### src/rtl/grid_arbiter_if.sv
// Bundle of sync, renderer, game-engine and RAM-port signals around the tile-grid arbiter.
// slave is the arbiter's view; master is the view of the surrounding system.
interface grid_arbiter_if #(
  parameter int ADDR_W = 11,
  parameter int DATA_W = 2
);
  logic              vsync;
  logic              video_on;
  logic              rd_req;
  logic [ADDR_W-1:0] rd_addr;
  logic [DATA_W-1:0] rd_data;
  logic              rd_valid;
  logic              game_req;
  logic              game_we;
  logic [ADDR_W-1:0] game_addr;
  logic [DATA_W-1:0] game_wdata;
  logic              game_gnt;
  logic              game_rvalid;
  logic [DATA_W-1:0] game_rdata;
  logic              game_done;
  logic [ADDR_W-1:0] ram_addr;
  logic              ram_we;
  logic [DATA_W-1:0] ram_wdata;
  logic [DATA_W-1:0] ram_rdata;
  logic              step_tick;
  logic              step_active;
  logic              overrun;

  modport slave (
    input  vsync, video_on, rd_req, rd_addr, game_req, game_we, game_addr,
           game_wdata, game_done, ram_rdata,
    output rd_data, rd_valid, game_gnt, game_rvalid, game_rdata,
           ram_addr, ram_we, ram_wdata, step_tick, step_active, overrun
  );

  modport master (
    output vsync, video_on, rd_req, rd_addr, game_req, game_we, game_addr,
           game_wdata, game_done, ram_rdata,
    input  rd_data, rd_valid, game_gnt, game_rvalid, game_rdata,
           ram_addr, ram_we, ram_wdata, step_tick, step_active, overrun
  );
endinterface

### src/rtl/grid_arbiter.sv
// Shares one single-port tile RAM between the VGA renderer and the game engine,
// and paces game steps from vsync (one step every TICK_FRAMES frames).
module grid_arbiter #(
  parameter int ADDR_W      = 11,
  parameter int DATA_W      = 2,
  parameter int TICK_FRAMES = 8
) (
  input  logic           clk,
  input  logic           rst_n,
  grid_arbiter_if.slave  bus
);

  localparam logic [1:0] S_IDLE  = 2'd0;
  localparam logic [1:0] S_STEP  = 2'd1;
  localparam logic [1:0] S_STALL = 2'd2;
  localparam logic [7:0] LAST_FRAME = 8'(TICK_FRAMES - 1);

  logic       vsync_q;
  logic [7:0] frame_cnt_q, frame_cnt_d;
  logic       step_tick_q, step_tick_d;
  logic [1:0] state_q, state_d;
  logic       overrun_q, overrun_d;
  logic       rd_valid_q;
  logic       game_rvalid_q, game_rvalid_d;

  logic frame_evt;
  logic renderer_own;
  logic game_own;
  logic game_gnt;

  assign frame_evt = vsync_q & ~bus.vsync;

  always_comb begin
    frame_cnt_d = frame_cnt_q;
    step_tick_d = 1'b0;
    if (frame_evt) begin
      if (frame_cnt_q == LAST_FRAME) begin
        frame_cnt_d = 8'd0;
        step_tick_d = 1'b1;
      end else begin
        frame_cnt_d = frame_cnt_q + 8'd1;
      end
    end
  end

  // game_done takes precedence over the video_on driven STEP/STALL swaps
  always_comb begin
    state_d   = state_q;
    overrun_d = overrun_q;
    case (state_q)
      S_IDLE: begin
        if (step_tick_q) state_d = S_STEP;
      end
      S_STEP: begin
        if (step_tick_q) overrun_d = 1'b1;
        if (bus.game_done)     state_d = S_IDLE;
        else if (bus.video_on) state_d = S_STALL;
      end
      S_STALL: begin
        if (step_tick_q) overrun_d = 1'b1;
        if (bus.game_done)      state_d = S_IDLE;
        else if (!bus.video_on) state_d = S_STEP;
      end
      default: state_d = S_IDLE;
    endcase
  end

  assign renderer_own = bus.video_on | bus.rd_req;
  assign game_own     = (state_q == S_STEP) & ~renderer_own;
  assign game_gnt     = game_own & bus.game_req;

  assign game_rvalid_d = game_gnt & ~bus.game_we;

  assign bus.ram_addr  = renderer_own ? bus.rd_addr :
                         game_gnt     ? bus.game_addr : '0;
  assign bus.ram_we    = game_gnt & bus.game_we;
  assign bus.ram_wdata = game_gnt ? bus.game_wdata : '0;

  assign bus.game_gnt    = game_gnt;
  assign bus.rd_valid    = rd_valid_q;
  assign bus.rd_data     = bus.ram_rdata;
  assign bus.game_rvalid = game_rvalid_q;
  assign bus.game_rdata  = bus.ram_rdata;
  assign bus.step_tick   = step_tick_q;
  assign bus.step_active = (state_q != S_IDLE);
  assign bus.overrun     = overrun_q;

  always_ff @(posedge clk or negedge rst_n) begin
    if (!rst_n) begin
      vsync_q       <= 1'b1;
      frame_cnt_q   <= 8'd0;
      step_tick_q   <= 1'b0;
      state_q       <= S_IDLE;
      overrun_q     <= 1'b0;
      rd_valid_q    <= 1'b0;
      game_rvalid_q <= 1'b0;
    end else begin
      vsync_q       <= bus.vsync;
      frame_cnt_q   <= frame_cnt_d;
      step_tick_q   <= step_tick_d;
      state_q       <= state_d;
      overrun_q     <= overrun_d;
      rd_valid_q    <= bus.rd_req;
      game_rvalid_q <= game_rvalid_d;
    end
  end

endmodule

### src/flat_wrapper.sv
// flat-port wrapper written by rule: the top's interface ports become plain ports
module grid_arbiter_flat 
#(
  parameter int ADDR_W      = 11,
  parameter int DATA_W      = 2,
  parameter int TICK_FRAMES = 8
)
  (clk, rst_n, bus_vsync, bus_video_on, bus_rd_req, bus_rd_addr, bus_game_req, bus_game_we, bus_game_addr, bus_game_wdata, bus_game_done, bus_ram_rdata, bus_rd_data, bus_rd_valid, bus_game_gnt, bus_game_rvalid, bus_game_rdata, bus_ram_addr, bus_ram_we, bus_ram_wdata, bus_step_tick, bus_step_active, bus_overrun);
  grid_arbiter_if #(.ADDR_W(ADDR_W), .DATA_W(DATA_W)) bus_i ();
  input  logic clk;
  input  logic rst_n;
  input wire logic [$bits(bus_i.vsync)-1:0] bus_vsync;
  input wire logic [$bits(bus_i.video_on)-1:0] bus_video_on;
  input wire logic [$bits(bus_i.rd_req)-1:0] bus_rd_req;
  input wire logic [$bits(bus_i.rd_addr)-1:0] bus_rd_addr;
  input wire logic [$bits(bus_i.game_req)-1:0] bus_game_req;
  input wire logic [$bits(bus_i.game_we)-1:0] bus_game_we;
  input wire logic [$bits(bus_i.game_addr)-1:0] bus_game_addr;
  input wire logic [$bits(bus_i.game_wdata)-1:0] bus_game_wdata;
  input wire logic [$bits(bus_i.game_done)-1:0] bus_game_done;
  input wire logic [$bits(bus_i.ram_rdata)-1:0] bus_ram_rdata;
  output wire logic [$bits(bus_i.rd_data)-1:0] bus_rd_data;
  output wire logic [$bits(bus_i.rd_valid)-1:0] bus_rd_valid;
  output wire logic [$bits(bus_i.game_gnt)-1:0] bus_game_gnt;
  output wire logic [$bits(bus_i.game_rvalid)-1:0] bus_game_rvalid;
  output wire logic [$bits(bus_i.game_rdata)-1:0] bus_game_rdata;
  output wire logic [$bits(bus_i.ram_addr)-1:0] bus_ram_addr;
  output wire logic [$bits(bus_i.ram_we)-1:0] bus_ram_we;
  output wire logic [$bits(bus_i.ram_wdata)-1:0] bus_ram_wdata;
  output wire logic [$bits(bus_i.step_tick)-1:0] bus_step_tick;
  output wire logic [$bits(bus_i.step_active)-1:0] bus_step_active;
  output wire logic [$bits(bus_i.overrun)-1:0] bus_overrun;
  assign bus_i.vsync = bus_vsync;
  assign bus_i.video_on = bus_video_on;
  assign bus_i.rd_req = bus_rd_req;
  assign bus_i.rd_addr = bus_rd_addr;
  assign bus_i.game_req = bus_game_req;
  assign bus_i.game_we = bus_game_we;
  assign bus_i.game_addr = bus_game_addr;
  assign bus_i.game_wdata = bus_game_wdata;
  assign bus_i.game_done = bus_game_done;
  assign bus_i.ram_rdata = bus_ram_rdata;
  assign bus_rd_data = bus_i.rd_data;
  assign bus_rd_valid = bus_i.rd_valid;
  assign bus_game_gnt = bus_i.game_gnt;
  assign bus_game_rvalid = bus_i.game_rvalid;
  assign bus_game_rdata = bus_i.game_rdata;
  assign bus_ram_addr = bus_i.ram_addr;
  assign bus_ram_we = bus_i.ram_we;
  assign bus_ram_wdata = bus_i.ram_wdata;
  assign bus_step_tick = bus_i.step_tick;
  assign bus_step_active = bus_i.step_active;
  assign bus_overrun = bus_i.overrun;
  grid_arbiter #(.ADDR_W(ADDR_W), .DATA_W(DATA_W), .TICK_FRAMES(TICK_FRAMES)) u_core (.clk(clk), .rst_n(rst_n), .bus(bus_i));
endmodule
### config.mk
export PLATFORM = asap7
export DESIGN_NAME = grid_arbiter_flat
export DESIGN_NICKNAME = d
export VERILOG_FILES = /design/src/rtl/grid_arbiter_if.sv /design/src/rtl/grid_arbiter.sv /design/src/flat_wrapper.sv
export SDC_FILE = /design/constraint.sdc
export NUM_CORES = 1
export LEC_CHECK = 0
export BUFFER_PORTS_ARGS = -buffer_cell BUFx2_ASAP7_75t_R
export CELL_PAD_IN_SITES_DETAIL_PLACEMENT = 0
export CELL_PAD_IN_SITES_GLOBAL_PLACEMENT = 1
export CORE_ASPECT_RATIO = 0.7
export CORE_UTILIZATION = 25
export CORNER = WC
export CTS_CLUSTER_SIZE = 8
export DETAILED_ROUTE_END_ITERATION = 7
export PLACE_DENSITY = 0.75
export SYNTH_ARGS = -nofsm -noshare
export SYNTH_HDL_FRONTEND = slang
export SYNTH_SLANG_ARGS = --single-unit
### constraint.sdc
# times in ps, capacitances in fF
create_clock -name clk -period 490 [get_ports clk]
set_clock_uncertainty 15 [all_clocks]
set_input_delay 73.5 -clock clk [delete_from_list [all_inputs] [get_ports clk]]
set_output_delay 73.5 -clock clk [all_outputs]
set_load 2 [all_outputs]
==> Word-level counts from Yosys, hierarchy flattened <==
Index checks and enable logic that the tools add are counted.
{ "classes": {"add_sub_neg": 1, "eq_ne": 6, "n_mux": 12, "n_bitwise": 9, "n_reduce_logical": 5} }
{ "op_table": {"columns": ["operator", "n"], "rows": [
  ["$mux W11", 2],
  ["$mux W2", 6],
  ["$add A8 B1 Y8 const B", 1],
  ["$eq A8 B3 Y1 const B", 1],
  ["$mux W8", 1],
  ["$ne A3 B3 Y1 const B", 2],
  ["$pmux W2 S3", 1],
  ["$and A1 B1 Y1", 5],
  ["$not A1 Y1", 3],
  ["$reduce_and A3 Y1", 1],
  ["$eq A2 B1 Y1 const B", 1],
  ["$eq A2 B2 Y1 const B", 1],
  ["$logic_not A2 Y1", 1],
  ["$mux W1", 2],
  ["$ne A2 B1 Y1 const B", 1],
  ["$reduce_and A2 Y1", 1],
  ["$reduce_bool A2 Y1", 1],
  ["$reduce_or A2 Y1", 1],
  ["$or A1 B1 Y1", 1]
]} }
{ "totals": {"reg_bits": 15, "input_bits": 34, "out_inout_bits": 24} }

==> Logic depth before layout (Yosys ltp) <==
Gate-level depths: netlist of the first run.
{ "logic_depth": {"ltp_word": 6, "ltp_mapped": 4, "ltp_nobuf": 3} }

==> Worst setup path after synthesis of the first run <==
Ideal clock, no wire load.
{ "synth_path": {"path_kind": "register to output", "startpoint": "reg u_core.state_q[0]", "endpoint": "out bus_ram_addr[5]", "t_arrival_ps": 311.5, "setup_slack_ps": 90.0, "stages_incl_launch_ff": 5, "n_path_buf": 1, "cell_sequence": "DFFASRHQNx1 > INVx1 > AND5x1 > BUFx2 > AO22x1"} }
{ "synth_via": {"elab_chain_len": 5} }
{ "synth_lines": {"columns": ["item", "line", "text"], "rows": [
  ["from (decl)", "grid_arbiter.sv:21", "logic [1:0] state_q, state_d;"],
  ["from (signal assigned)", "grid_arbiter.sv:101", "state_q <= state_d;"],
  ["$eq A2 B1 Y1", "grid_arbiter.sv:69", "assign game_own = (state_q == S_STEP) & ~renderer_own;"],
  ["$and A1 B1 Y1", "grid_arbiter.sv:69", null],
  ["$and A1 B1 Y1", "grid_arbiter.sv:70", "assign game_gnt = game_own & bus.game_req;"],
  ["via bus_game_gnt", "flat_wrapper.sv:24", "output wire logic [$bits(bus_i.game_gnt)-1:0] bus_game_gnt;"],
  ["$mux W11", "grid_arbiter.sv:75", "game_gnt ? bus.game_addr : '0;"],
  ["$mux W11", "grid_arbiter.sv:74", "assign bus.ram_addr = renderer_own ? bus.rd_addr :"],
  ["to (decl)", "flat_wrapper.sv:27", "output wire logic [$bits(bus_i.ram_addr)-1:0] bus_ram_addr;"]
]} }
The timed path passes the listed nets, and every way through them passes these cells.

==> Worst setup path in the final report of the first run <==
{ "layout_path": {"startpoint": "reg u_core.state_q[0]", "endpoint": "out bus_ram_addr[7]"} }
{ "layout_via": {"elab_chain_len": 5} }
{ "layout_lines": {"columns": ["item", "line"], "rows": [
  ["$eq A2 B1 Y1", "grid_arbiter.sv:69"],
  ["$and A1 B1 Y1", "grid_arbiter.sv:69"],
  ["$and A1 B1 Y1", "grid_arbiter.sv:70"],
  ["$mux W11", "grid_arbiter.sv:75"],
  ["$mux W11", "grid_arbiter.sv:74"]
]} }
Every way passes these cells.

==> results of run 1 <==
## power groups by stage
stage          Combinational, mW  Sequential [mW]  Clock, mW
6_report                  0.0233           0.0430     0.0151
3_3_place_gp              0.0226           0.0435          0
3_5_place_dp              0.0230           0.0436          0
2_1_floorplan             0.0196           0.0407          0
5_1_grt                   0.0246           0.0438     0.0165
4_1_cts                   0.0234           0.0430     0.0157
## flip-flops by register name, indices dropped and copies added (netlist names)
signal and cells:
u_core.bus.step_tick 1, u_core.bus.game_rvalid 1, u_core.frame_cnt_q 8, u_core.bus.overrun 1, u_core.bus.rd_valid 1, u_core.vsync_q 1, u_core.state_q 2
## synthesized netlist by cell type, drive strengths merged
cell,instances
TIEHI,1
AO22,11
OA21,1
OR4,2
AND5,1
OR5,2
AND2,6
AND4,1
OAI21,5
XOR2,5
INV,11
OR3,4
NOR3,1
NAND2,1
OR2,2
XNOR2,1
AND3,1
DFFASRHQN,15
BUF,7
## cell usage in the layout (no fill, tap or decap)
cell type    synthesis  routed
OA21x2               1       1
DFFASRHQNx1         15      15
OR3x1                4       4
XOR2x2               5       5
OR4x1                1       1
AND4x1               1       1
INVx1               11      11
OR2x2                2       2
AND3x1               1       1
BUFx2                7      59
OR5x2                1       1
OR4x2                1       1
OAI21x1              5       5
NOR3x1               1       1
TIEHIx1              1      15
OR5x1                1       1
AND2x2               6       6
XNOR2x2              1       1
AND5x2               0       1
NAND2x1              1       1
AO22x1              11      11
## per-layer routing
layer | vias up | global-route usage, % | routed length, µm
M2 | 491 | 8.853 | 95
M5 | 0 | 2.220 | 42
M7 | - | 0 | 0
M3 | 75 | 7.547 | 107
M6 | 0 | 0 | 0
M1 | 380 | - | -
M4 | 59 | 2.734 | 24
## kinds of logic after synthesis
logic type	after synthesis	share of synthesized area, %
AND/OR/NAND/NOR	21	17.42
buffers and inverters	18	8.344
AO/OA/AOI/OAI	17	17.91
flip-flops	15	47.85
XOR/XNOR	6	8.098
other	1	0.3681
## cell type report
| class | count | area share (%) |
|---|---|---|
| well taps | 42 | 6.925 |
| flip-flops and latches | 15 | 32.15 |
| inverters | 11 | 2.721 |
| clock buffers | 4 | 1.649 |
| tie cells | 15 | 3.710 |
| multi-input cells | 44 | 30.17 |
| repair buffers | 55 | 22.67 |
## stage by stage
stage          cell area, µm²  cells  total power, mW  worst slack, ps
5_1_grt                 17.69    186          0.08498            15.85
2_1_floorplan           12.50     92          0.06030            89.95
3_5_place_dp            16.93    178          0.06652            64.32
3_3_place_gp            16.93    178          0.06609            71.03
4_1_cts                 17.61    185          0.08200            15.86
6_report                17.69    186          0.08135            34.02
## worst max-delay path by stage
stage	end	from
3_3_place_gp	bus_ram_addr[7]	u_core.state_q[0]
3_5_place_dp	bus_ram_addr[7]	u_core.state_q[0]
5_1_grt	bus_ram_addr[7]	u_core.state_q[0]
2_1_floorplan	bus_ram_addr[5]	u_core.state_q[0]
4_1_cts	bus_ram_addr[7]	u_core.state_q[0]
6_report	bus_ram_addr[7]	u_core.state_q[0]
## worst reg2reg max path, stage delays in order (launching register included)
cell and delay (ps):
DFFASRHQNx1 108, OR5x2 108, OR5x1 80, XOR2x2 53
## timing repair
action / in CTS / in global routing
gates cloned: 0 / 0
setup buffers: 0 / 1
endpoints found under the hold margin: 16 / 0
setup endpoints to repair: 14 / 3
hold buffers: 3 / 0
gates resized for setup: 1 / 0
==> results by group, run 1 <==
Finish
  • Fillcell total: 233
  • Area delta synth->final: 48.83%
  • Multi-input gate area: 5.336 µm²
  • Ant. Diodes: 0
  • Nets@finish: 179
  • Reg area: 5.686 µm²
  • Fin util: 38.00%
  • Ratio of cells with drive above 1 in the final layout: 53.47%

Clocking
  • CTS clk-pin slew, worst paths: 41 ps
  • CTS Buf Count: 3
  • CTS Buffer Depth: 2
  • H-tree depth: 1
  • CTS Root Cell: BUFx2
  • Sink Count: 15
  • Clock latency on the worst-skew pair: 63 ps
  • TritonCTS clock tree: done

Timing
  • Maximum clock rate: 2193 MHz
  • Pins Over Slew Limit: 0
  • Post-route minimum period: 456.0 ps
  • Hold Vio Cnt, Final: 0
  • Max-slew headroom: about two thirds
  • Tcrit/Tclk final: 93.06%
  • Final TNS setup: 0 ps
  • Slew @ Worst Pin: 103.0 ps
  • RSZ-0062 raised after global routing: no
  • Setup Viol. Count Final: 0
  • Hold Slack: 6.263 ps

Setup path
  • Worst Setup End Kind: output port
  • Setup CP Type: reg2out
  • CP max FO: 16
  • RR Endpoint: u_core.frame_cnt_q[7]
  • Critical Path RT: roughly 400 ps
  • CP arrival: between 300 and 400 ps
  • FF-to-FF setup slack: 100 ps
  • Worst path depth: 4
  • Max incr delay on CP: 107 ps
  • R2r worst-path depth: 3
  • Worst path slowest cell: DFFASRHQNx1
  • Worst setup SP type: flop
  • Family with the most delay on the worst path: flip-flops
  • Buf+Inv Stages, Crit Path: 2
  • Crit path cell chain: INVx1 > AND5x2 > AO22x1 > BUFx2
  • Reg2reg start: u_core.vsync_q

Pwr
  • VDD IR max: 1.223 mV
  • Sequential Power Share: 52.8%
  • Net Switching: between 0.02 and 0.03 mW
  • Int Pwr: 0.05579 mW
  • Clk network pwr share: 18.5%
  • Leak: approximately 170 nW
  • Comb pwr share: between 20% and 30%
  • Sw Share: 31.21%
  • Pwr dens: 4600 nW/µm²

GRT
  • All-Layer GR Usage: about 4.3%
  • First-pass GRT wire length: roughly 430 µm
  • Total gr overflow: 0
  • Vias in the first global route: between 1000 and 1500
  • Largest net degree at the start of global routing: 17

Yosys
  • Syn Std Cell Area: 11.88 µm²
  • Sequential area share after synthesis: 47.85%
  • Yosys warning count: 1
  • Synth cell types: 21
  • Share of the synthesized area in the top cell type: 47.85%
  • Post-Syn Instances: 78
  • Area contributors post-synth: DFFASRHQNx1, AO22x1, XOR2x2
  • Dominant cell type by area after synthesis: DFFASRHQNx1
  • Syn_area_per_cell: 0.1523 µm²
  • #FFs+latches synth: 15

Floorplan
  • Starting Density: 25.53%
  • IO Pins: 58
  • Die height: 7.768 µm
  • Die area: 79.54 µm²
  • Core ar.: 46.54 µm²
  • Chip width: 10.24 µm
  • # rows: 21

Place
  • Post-DP HPWL: 228.9 µm
  • IO Port Bufs: 51
  • Placer congestion estimate: roughly 0.50

Detailed routing
  • Via count: roughly 1000
  • Initial drt markers: 35
  • DRT antenna net count: 0
  • Post-DR vias/cell: 5.403
  • 1st-pass router iterations: 3
  • Wire length per cell: ~1.5 µm
  • Final WL: 270 µm
  • Remaining DRCs: 0

Hold path
  • Hold wc startpoint: bus_game_done
  • Hold endpoint: u_core.state_q[1]
  • Hold Crit Class: in2reg
  • Min-Delay Path Depth: 2

Status
  • Run status: complete, no violations

Job
  • Max-cap violations: 0
Power figures use the tool's default switching activity.
==> run 2, diff against run 1 <==
--- a/config.mk
+++ b/config.mk
@@ -15,2 +15,3 @@
 export DETAILED_ROUTE_END_ITERATION = 7
+export GPL_TIMING_DRIVEN = 0
 export PLACE_DENSITY = 0.75
==> constraint.sdc (replaced) <==
# times in ps, capacitances in fF
create_clock -name clk -period 490 [get_ports clk]
set_clock_uncertainty 15 [all_clocks]
set_input_delay 24.5 -clock clk [delete_from_list [all_inputs] [get_ports clk]]
set_output_delay 24.5 -clock clk [all_outputs]
set_load 2 [all_outputs]
==> run 2 against run 1 <==
Power increased by 3.5%. Final cell count grew 12%. Critical path depth grew 1. Largest cell class unchanged. Clock power about the same. Critical path type unchanged. Critical endpoint is now bus_ram_addr[9].
==> results by group, run 2 (synthesized netlist as in run 1, its figures left out) <==
Status
  • Run status: complete, no violations

Pwr
  • PnR Total Power: 0.08420 mW
  • Pwr dens: 4388 nW/µm²
  • Sequential Power Share: around 50%
  • Leak: between 150 and 200 nW
  • Int Pwr: 0.05811 mW
  • Sw Share: 30.76%
  • Comb pwr share: between 30% and 40%
  • VDD IR max: 1.337 mV
  • Net Switching: about 0.026 mW
  • Clk network pwr share: 17.8%

Timing
  • Tcrit/Tclk final: 95.57%
  • Maximum clock rate: 2135 MHz
  • Post-route minimum period: 468.3 ps
  • Setup Viol. Count Final: 0
  • Max-slew headroom: 66.96%
  • Hold Vio Cnt, Final: 0
  • Pins Over Slew Limit: 0
  • Final TNS setup: 0 ps
  • Slew @ Worst Pin: 105.7 ps
  • RSZ-0062 raised after global routing: no
  • Hold Slack: approximately 18 ps

Detailed routing
  • M4 wire length: 34 µm
  • 1st-pass router iterations: 3
  • Via count: 1097
  • Wire length per cell: between 1 and 1.5 µm
  • DRT antenna net count: 0
  • Remaining DRCs: 0
  • Wl on M2: 85 µm
  • M3 WL post-DR: 132 µm
  • Post-DR vias/cell: 5.249
  • Final WL: 285 µm
  • Initial drt markers: 31

Place
  • IO Port Bufs: 55
  • Placed insts: 189
  • Placer congestion estimate: 0.5183
  • Post-DP HPWL: about 240 µm

Floorplan
  • # rows: 21
  • Chip width: 10.24 µm
  • Starting Density: roughly 26%
  • Die height: 7.768 µm
  • IO Pins: 58
  • Die area: 79.54 µm²
  • Core ar.: between 40 and 50 µm²

Setup path
  • CP arrival: around 430 ps
  • CP max FO: 10
  • Critical Path RT: approximately 450 ps
  • Setup CP Type: reg2out
  • Worst Setup End Kind: output port
  • Worst setup SP type: flop

Finish
  • Area delta synth->final: 61.47%
  • Multi-input gate area: between 5 and 6 µm²
  • Post-Layout Cell Count: 209
  • Top reg by flops: u_core.frame_cnt_q
  • Reg area: approximately 5.7 µm²
  • Commonest non-fill, non-tap cell in the layout: BUFx2
  • Max reg flops: 8
  • Fin util: 41.23%
  • Ratio of cells with drive above 1 in the final layout: 59.28%
  • Ant. Diodes: 0
  • Fillcell total: 242
  • Most frequent cells in the layout: BUFx2, DFFASRHQNx1, TIEHIx1
  • Nets@finish: 202
  • Regs by FF count: u_core.frame_cnt_q x8, u_core.state_q x2

GRT
  • GR Util M4: between 3 and 4%
  • Total gr overflow: 0
  • First-pass GRT wire length: 460 µm
  • Largest net degree at the start of global routing: 16
  • All-Layer GR Usage: 4.518%
  • M2 Use GR: 7.674%
  • Vias in the first global route: 1114
  • GRT busiest layer: M3
  • M3 usage: 9.393%

Clocking
  • CTS Root Cell: BUFx2
  • Sink Count: 15
  • Clock latency on the worst-skew pair: 62 ps
  • CTS clk-pin slew, worst paths: around 40 ps
  • H-tree depth: 1
  • CTS Buffer Depth: 2
  • TritonCTS clock tree: done
  • CTS Buf Count: 3
  • Setup Fix Bufs, Post-CTS: 0

Hold path
  • Hold Crit Class: in2async

Job
  • Max-cap violations: 0
run 2: cell count changes in the layout (fill, tap and decap cells not counted):
| cell | before | now |
|---|---|---|
| AND5x1 | 0 | 1 |
| AND5x2 | 1 | 0 |
| BUFx2 | 59 | 82 |
run 2: final cells by class:
cell class,count,area share [%]
Sequential cell,15,29.64
Timing Repair Buffer,71,26.98
Multi-Input combinational cell,44,26.90
Tap cell,42,6.383
Tie cell,15,3.419
Buffer,7,2.660
Inverter,11,2.508
Clock buffer,4,1.520
run 2: power groups by stage:
stage / registers (mW) / logic (mW) / clock network (mW)
floorplan: 0.0407 / 0.0196 / 0
global placement: 0.0415 / 0.0266 / 0
detailed placement: 0.0417 / 0.0269 / 0
CTS: 0.0410 / 0.0284 / 0.0154
global route: 0.0415 / 0.0299 / 0.0163
finish: 0.0409 / 0.0283 / 0.0150
run 2: final timing paths:
path	from	end	slack, ps	cells after the start
worst max-delay path	u_core.state_q[0]	bus_ram_addr[9]	22	5
worst min-delay path	rst_n	u_core.state_q[0]	18	4
worst max register to register	u_core.vsync_q	u_core.frame_cnt_q[7]	102	3
worst min register to register	u_core.bus.overrun	u_core.bus.overrun	66	1
max in group asynchronous	rst_n	u_core.vsync_q	378	4
min in group clk	bus_game_done	u_core.state_q[0]	21	5
run 2: critical path, cell delays in order, from the launching register on:
cell and delay, ps:
DFFASRHQNx1 120, INVx1 35, AND5x1 79, BUFx2 57, AO22x1 41, BUFx2 34
run 2: repair_timing:
action / CTS / global route
endpoints found under the hold margin: 21 / 1
gates resized for setup: 0 / 0
hold buffers: 15 / 1
run 2: per-stage QoR:
stage,cell area (µm²),setup slack (ps)
2_1_floorplan,12.50,112.6
3_3_place_gp,17.73,105.2
3_5_place_dp,17.73,99.08
4_1_cts,19.11,20.67
5_1_grt,19.19,1.128
6_report,19.19,21.70
run 2: metal layers:
layer | vias to the layer above | share of wire, %
M5 | 0 | 11
M7 | - | 0
M1 | 426 | -
M6 | 0 | 0
M3 | 76 | 46
M2 | 548 | 30
M4 | 47 | 12
==> run 3, diff against run 2 <==
Settings changed: PLACE_DENSITY 0.75 to 0.77.
Clock period 490 ps to 430 ps, I/O delays scaled along.
==> run 3 against run 2 <==
Power rose by 14%. Largest cell class is now non-clock buffers. First-iteration DRC count down 61%. Critical path depth is the same. Final cell count grew 1.4%. Critical path type unchanged.
==> results by group, run 3 (synthesized netlist as in run 1, its figures left out) <==
Setup path
  • Family with the most delay on the worst path: buffers and inverters
  • Worst path slowest cell: DFFASRHQNx1
  • Crit path cell chain: INVx1 > AND5x2 > BUFx2 > AND2x2 > BUFx2
  • Worst Setup End Kind: output port
  • CP most frequent cell: BUFx2
  • Buf+Inv Stages, Crit Path: 3
  • Setup CP Type: reg2out
  • CP arrival: 366 ps
  • Worst setup SP type: flop
  • Critical Path RT: 394 ps
  • Max incr delay on CP: 98 ps
  • CP max FO: 8

Finish
  • Commonest non-fill, non-tap cell in the layout: BUFx2
  • Regs by FF count: u_core.frame_cnt_q x8, u_core.state_q x2
  • Most frequent cells in the layout: BUFx2, DFFASRHQNx1, TIEHIx1
  • Area delta synth->final: 64.90%
  • Post-Layout Cell Count: 212
  • Max reg flops: 8
  • Ratio of cells with drive above 1 in the final layout: 60.59%
  • Ant. Diodes: 0
  • Top reg by flops: u_core.frame_cnt_q
  • Nets@finish: around 200

Pwr
  • Pwr dens: 4883 nW/µm²
  • Net Switching: 0.02915 mW
  • VDD IR max: 1.884 mV
  • Sequential Power Share: 48.7%
  • Comb pwr share: between 30% and 40%
  • Sw Share: a little under a third
  • PnR Total Power: between 0.09 and 0.1 mW
  • Leak: approximately 200 nW
  • Int Pwr: 0.06634 mW
  • Clk network pwr share: 17.5%

Timing
  • Final TNS setup: 0 ps
  • Pins Over Slew Limit: 0
  • Hold Vio Cnt, Final: 0
  • Maximum clock rate: about 2500 MHz
  • Max-slew headroom: 67.97%
  • Tcrit/Tclk final: 93.69%
  • Slew @ Worst Pin: 102.5 ps
  • Setup Viol. Count Final: 0
  • RSZ-0062 raised after global routing: no
  • Post-route minimum period: a little over 400 ps

Detailed routing
  • DRT antenna net count: 0
  • Via count: between 1000 and 1500
  • 1st-pass router iterations: 2
  • M4 wire length: around 28 µm
  • M3 WL post-DR: 124 µm
  • Wl on M2: 89 µm
  • Post-DR vias/cell: 5.118
  • Final WL: 276 µm
  • Remaining DRCs: 0
  • Initial drt markers: 12
  • Wire length per cell: 1.302 µm

Clocking
  • Clock latency on the worst-skew pair: 62 ps
  • Sink Count: 15
  • TritonCTS clock tree: done
  • H-tree depth: 1
  • CTS Buffer Depth: 2
  • CTS Buf Count: 3
  • CTS Root Cell: BUFx2
  • CTS clk-pin slew, worst paths: approximately 39 ps

Place
  • IO Port Bufs: 55
  • Post-DP HPWL: roughly 230 µm
  • Placed insts: approximately 190
  • Placer congestion estimate: roughly 0.48

GRT
  • Largest net degree at the start of global routing: 16
  • Total gr overflow: 0
  • Vias in the first global route: 1089
  • First-pass GRT wire length: roughly 420 µm
  • All-Layer GR Usage: around 4%

Floorplan
  • Chip width: 10.24 µm
  • # rows: 21
  • Die height: around 8 µm
  • Starting Density: 25.53%
  • IO Pins: 58
  • Core ar.: 46.54 µm²
  • Die area: just under 80 µm²

Job
  • Max-cap violations: 0

Hold path
  • Hold Crit Class: in2async

Status
  • Run status: complete, no violations
==> run 3: cell count changes in the layout (fill, tap and decap cells not counted), sizes merged <==
| cell | change |
|---|---|
| BUF | +3 |
==> run 3: tightest hold or removal path: stages <==
cell	delay, ps
BUFx2	19
BUFx2	23
BUFx2	24
BUFx2	59
==> run 3: worst paths after layout <==
kind / cells after the start / endpoint / slack [ps] / from
max: 5 / bus_ram_we / 27 / u_core.state_q[0]
min: 4 / u_core.frame_cnt_q[4] / 17 / rst_n
max reg2reg: 3 / u_core.frame_cnt_q[7] / 39 / u_core.vsync_q
min reg2reg: 1 / u_core.bus.overrun / 64 / u_core.bus.overrun
max in group asynchronous: 4 / u_core.vsync_q / 321 / rst_n
min in group clk: 5 / u_core.bus.game_rvalid / 20 / bus_game_we
==> run 3: layout make-up <==
cell class | instances | area (µm²)
buffer | 7 | 0.5249
fill | 238 | 26.94
tap | 42 | 1.225
inverter | 11 | 0.4811
multi-input combinational | 44 | 5.336
sequential | 15 | 5.686
tie | 15 | 0.6561
clock buffer | 4 | 0.2916
timing repair buffer | 74 | 5.395
==> run 3: stage by stage <==
step / setup slack (ps) / utilization (%) / hold slack, ps / instance area [µm²]
5_1_grt: 7.812 / 42.11 / 15.48 / 19.60
3_5_place_dp: 43.54 / 38.10 / 17.77 / 17.73
2_1_floorplan: 52.63 / - / -36.34 / 12.50
3_3_place_gp: 46.05 / 38.10 / 17.61 / 17.73
4_1_cts: 3.222 / 41.42 / 1.098 / 19.27
6_report: 27.13 / 42.11 / 17.11 / 19.60
==> run 3: repair_timing <==
item | 4_1_cts | 5_1_grt
gates cloned | 0 | 1
setup buffers | 2 | 0
hold endpoints to repair | 21 | 1
pin swaps | 0 | 0
endpoints found under the setup margin | 9 | 8
gates resized for setup | 1 | 1
hold buffers | 15 | 1
==> run 3: metal layers <==
| layer | global-route usage (%) | part of all wire (%) | vias up |
|---|---|---|---|
| M1 | - | - | 432 |
| M7 | 0 | 0 | - |
| M5 | 1.276 | 12 | 0 |
| M6 | 0 | 0 | 0 |
| M2 | 7.242 | 32 | 539 |
| M3 | 8.450 | 45 | 69 |
| M4 | 2.839 | 10 | 45 |
==> run 3: power by group through the flow <==
stage	sequential [mW]	combinational (mW)	clock (mW)
finish	0.0466	0.0323	0.0168
CTS	0.0467	0.0324	0.0174
floorplan	0.0464	0.0223	0
detailed placement	0.0475	0.0305	0
global route	0.0473	0.0340	0.0185
global placement	0.0473	0.0302	0
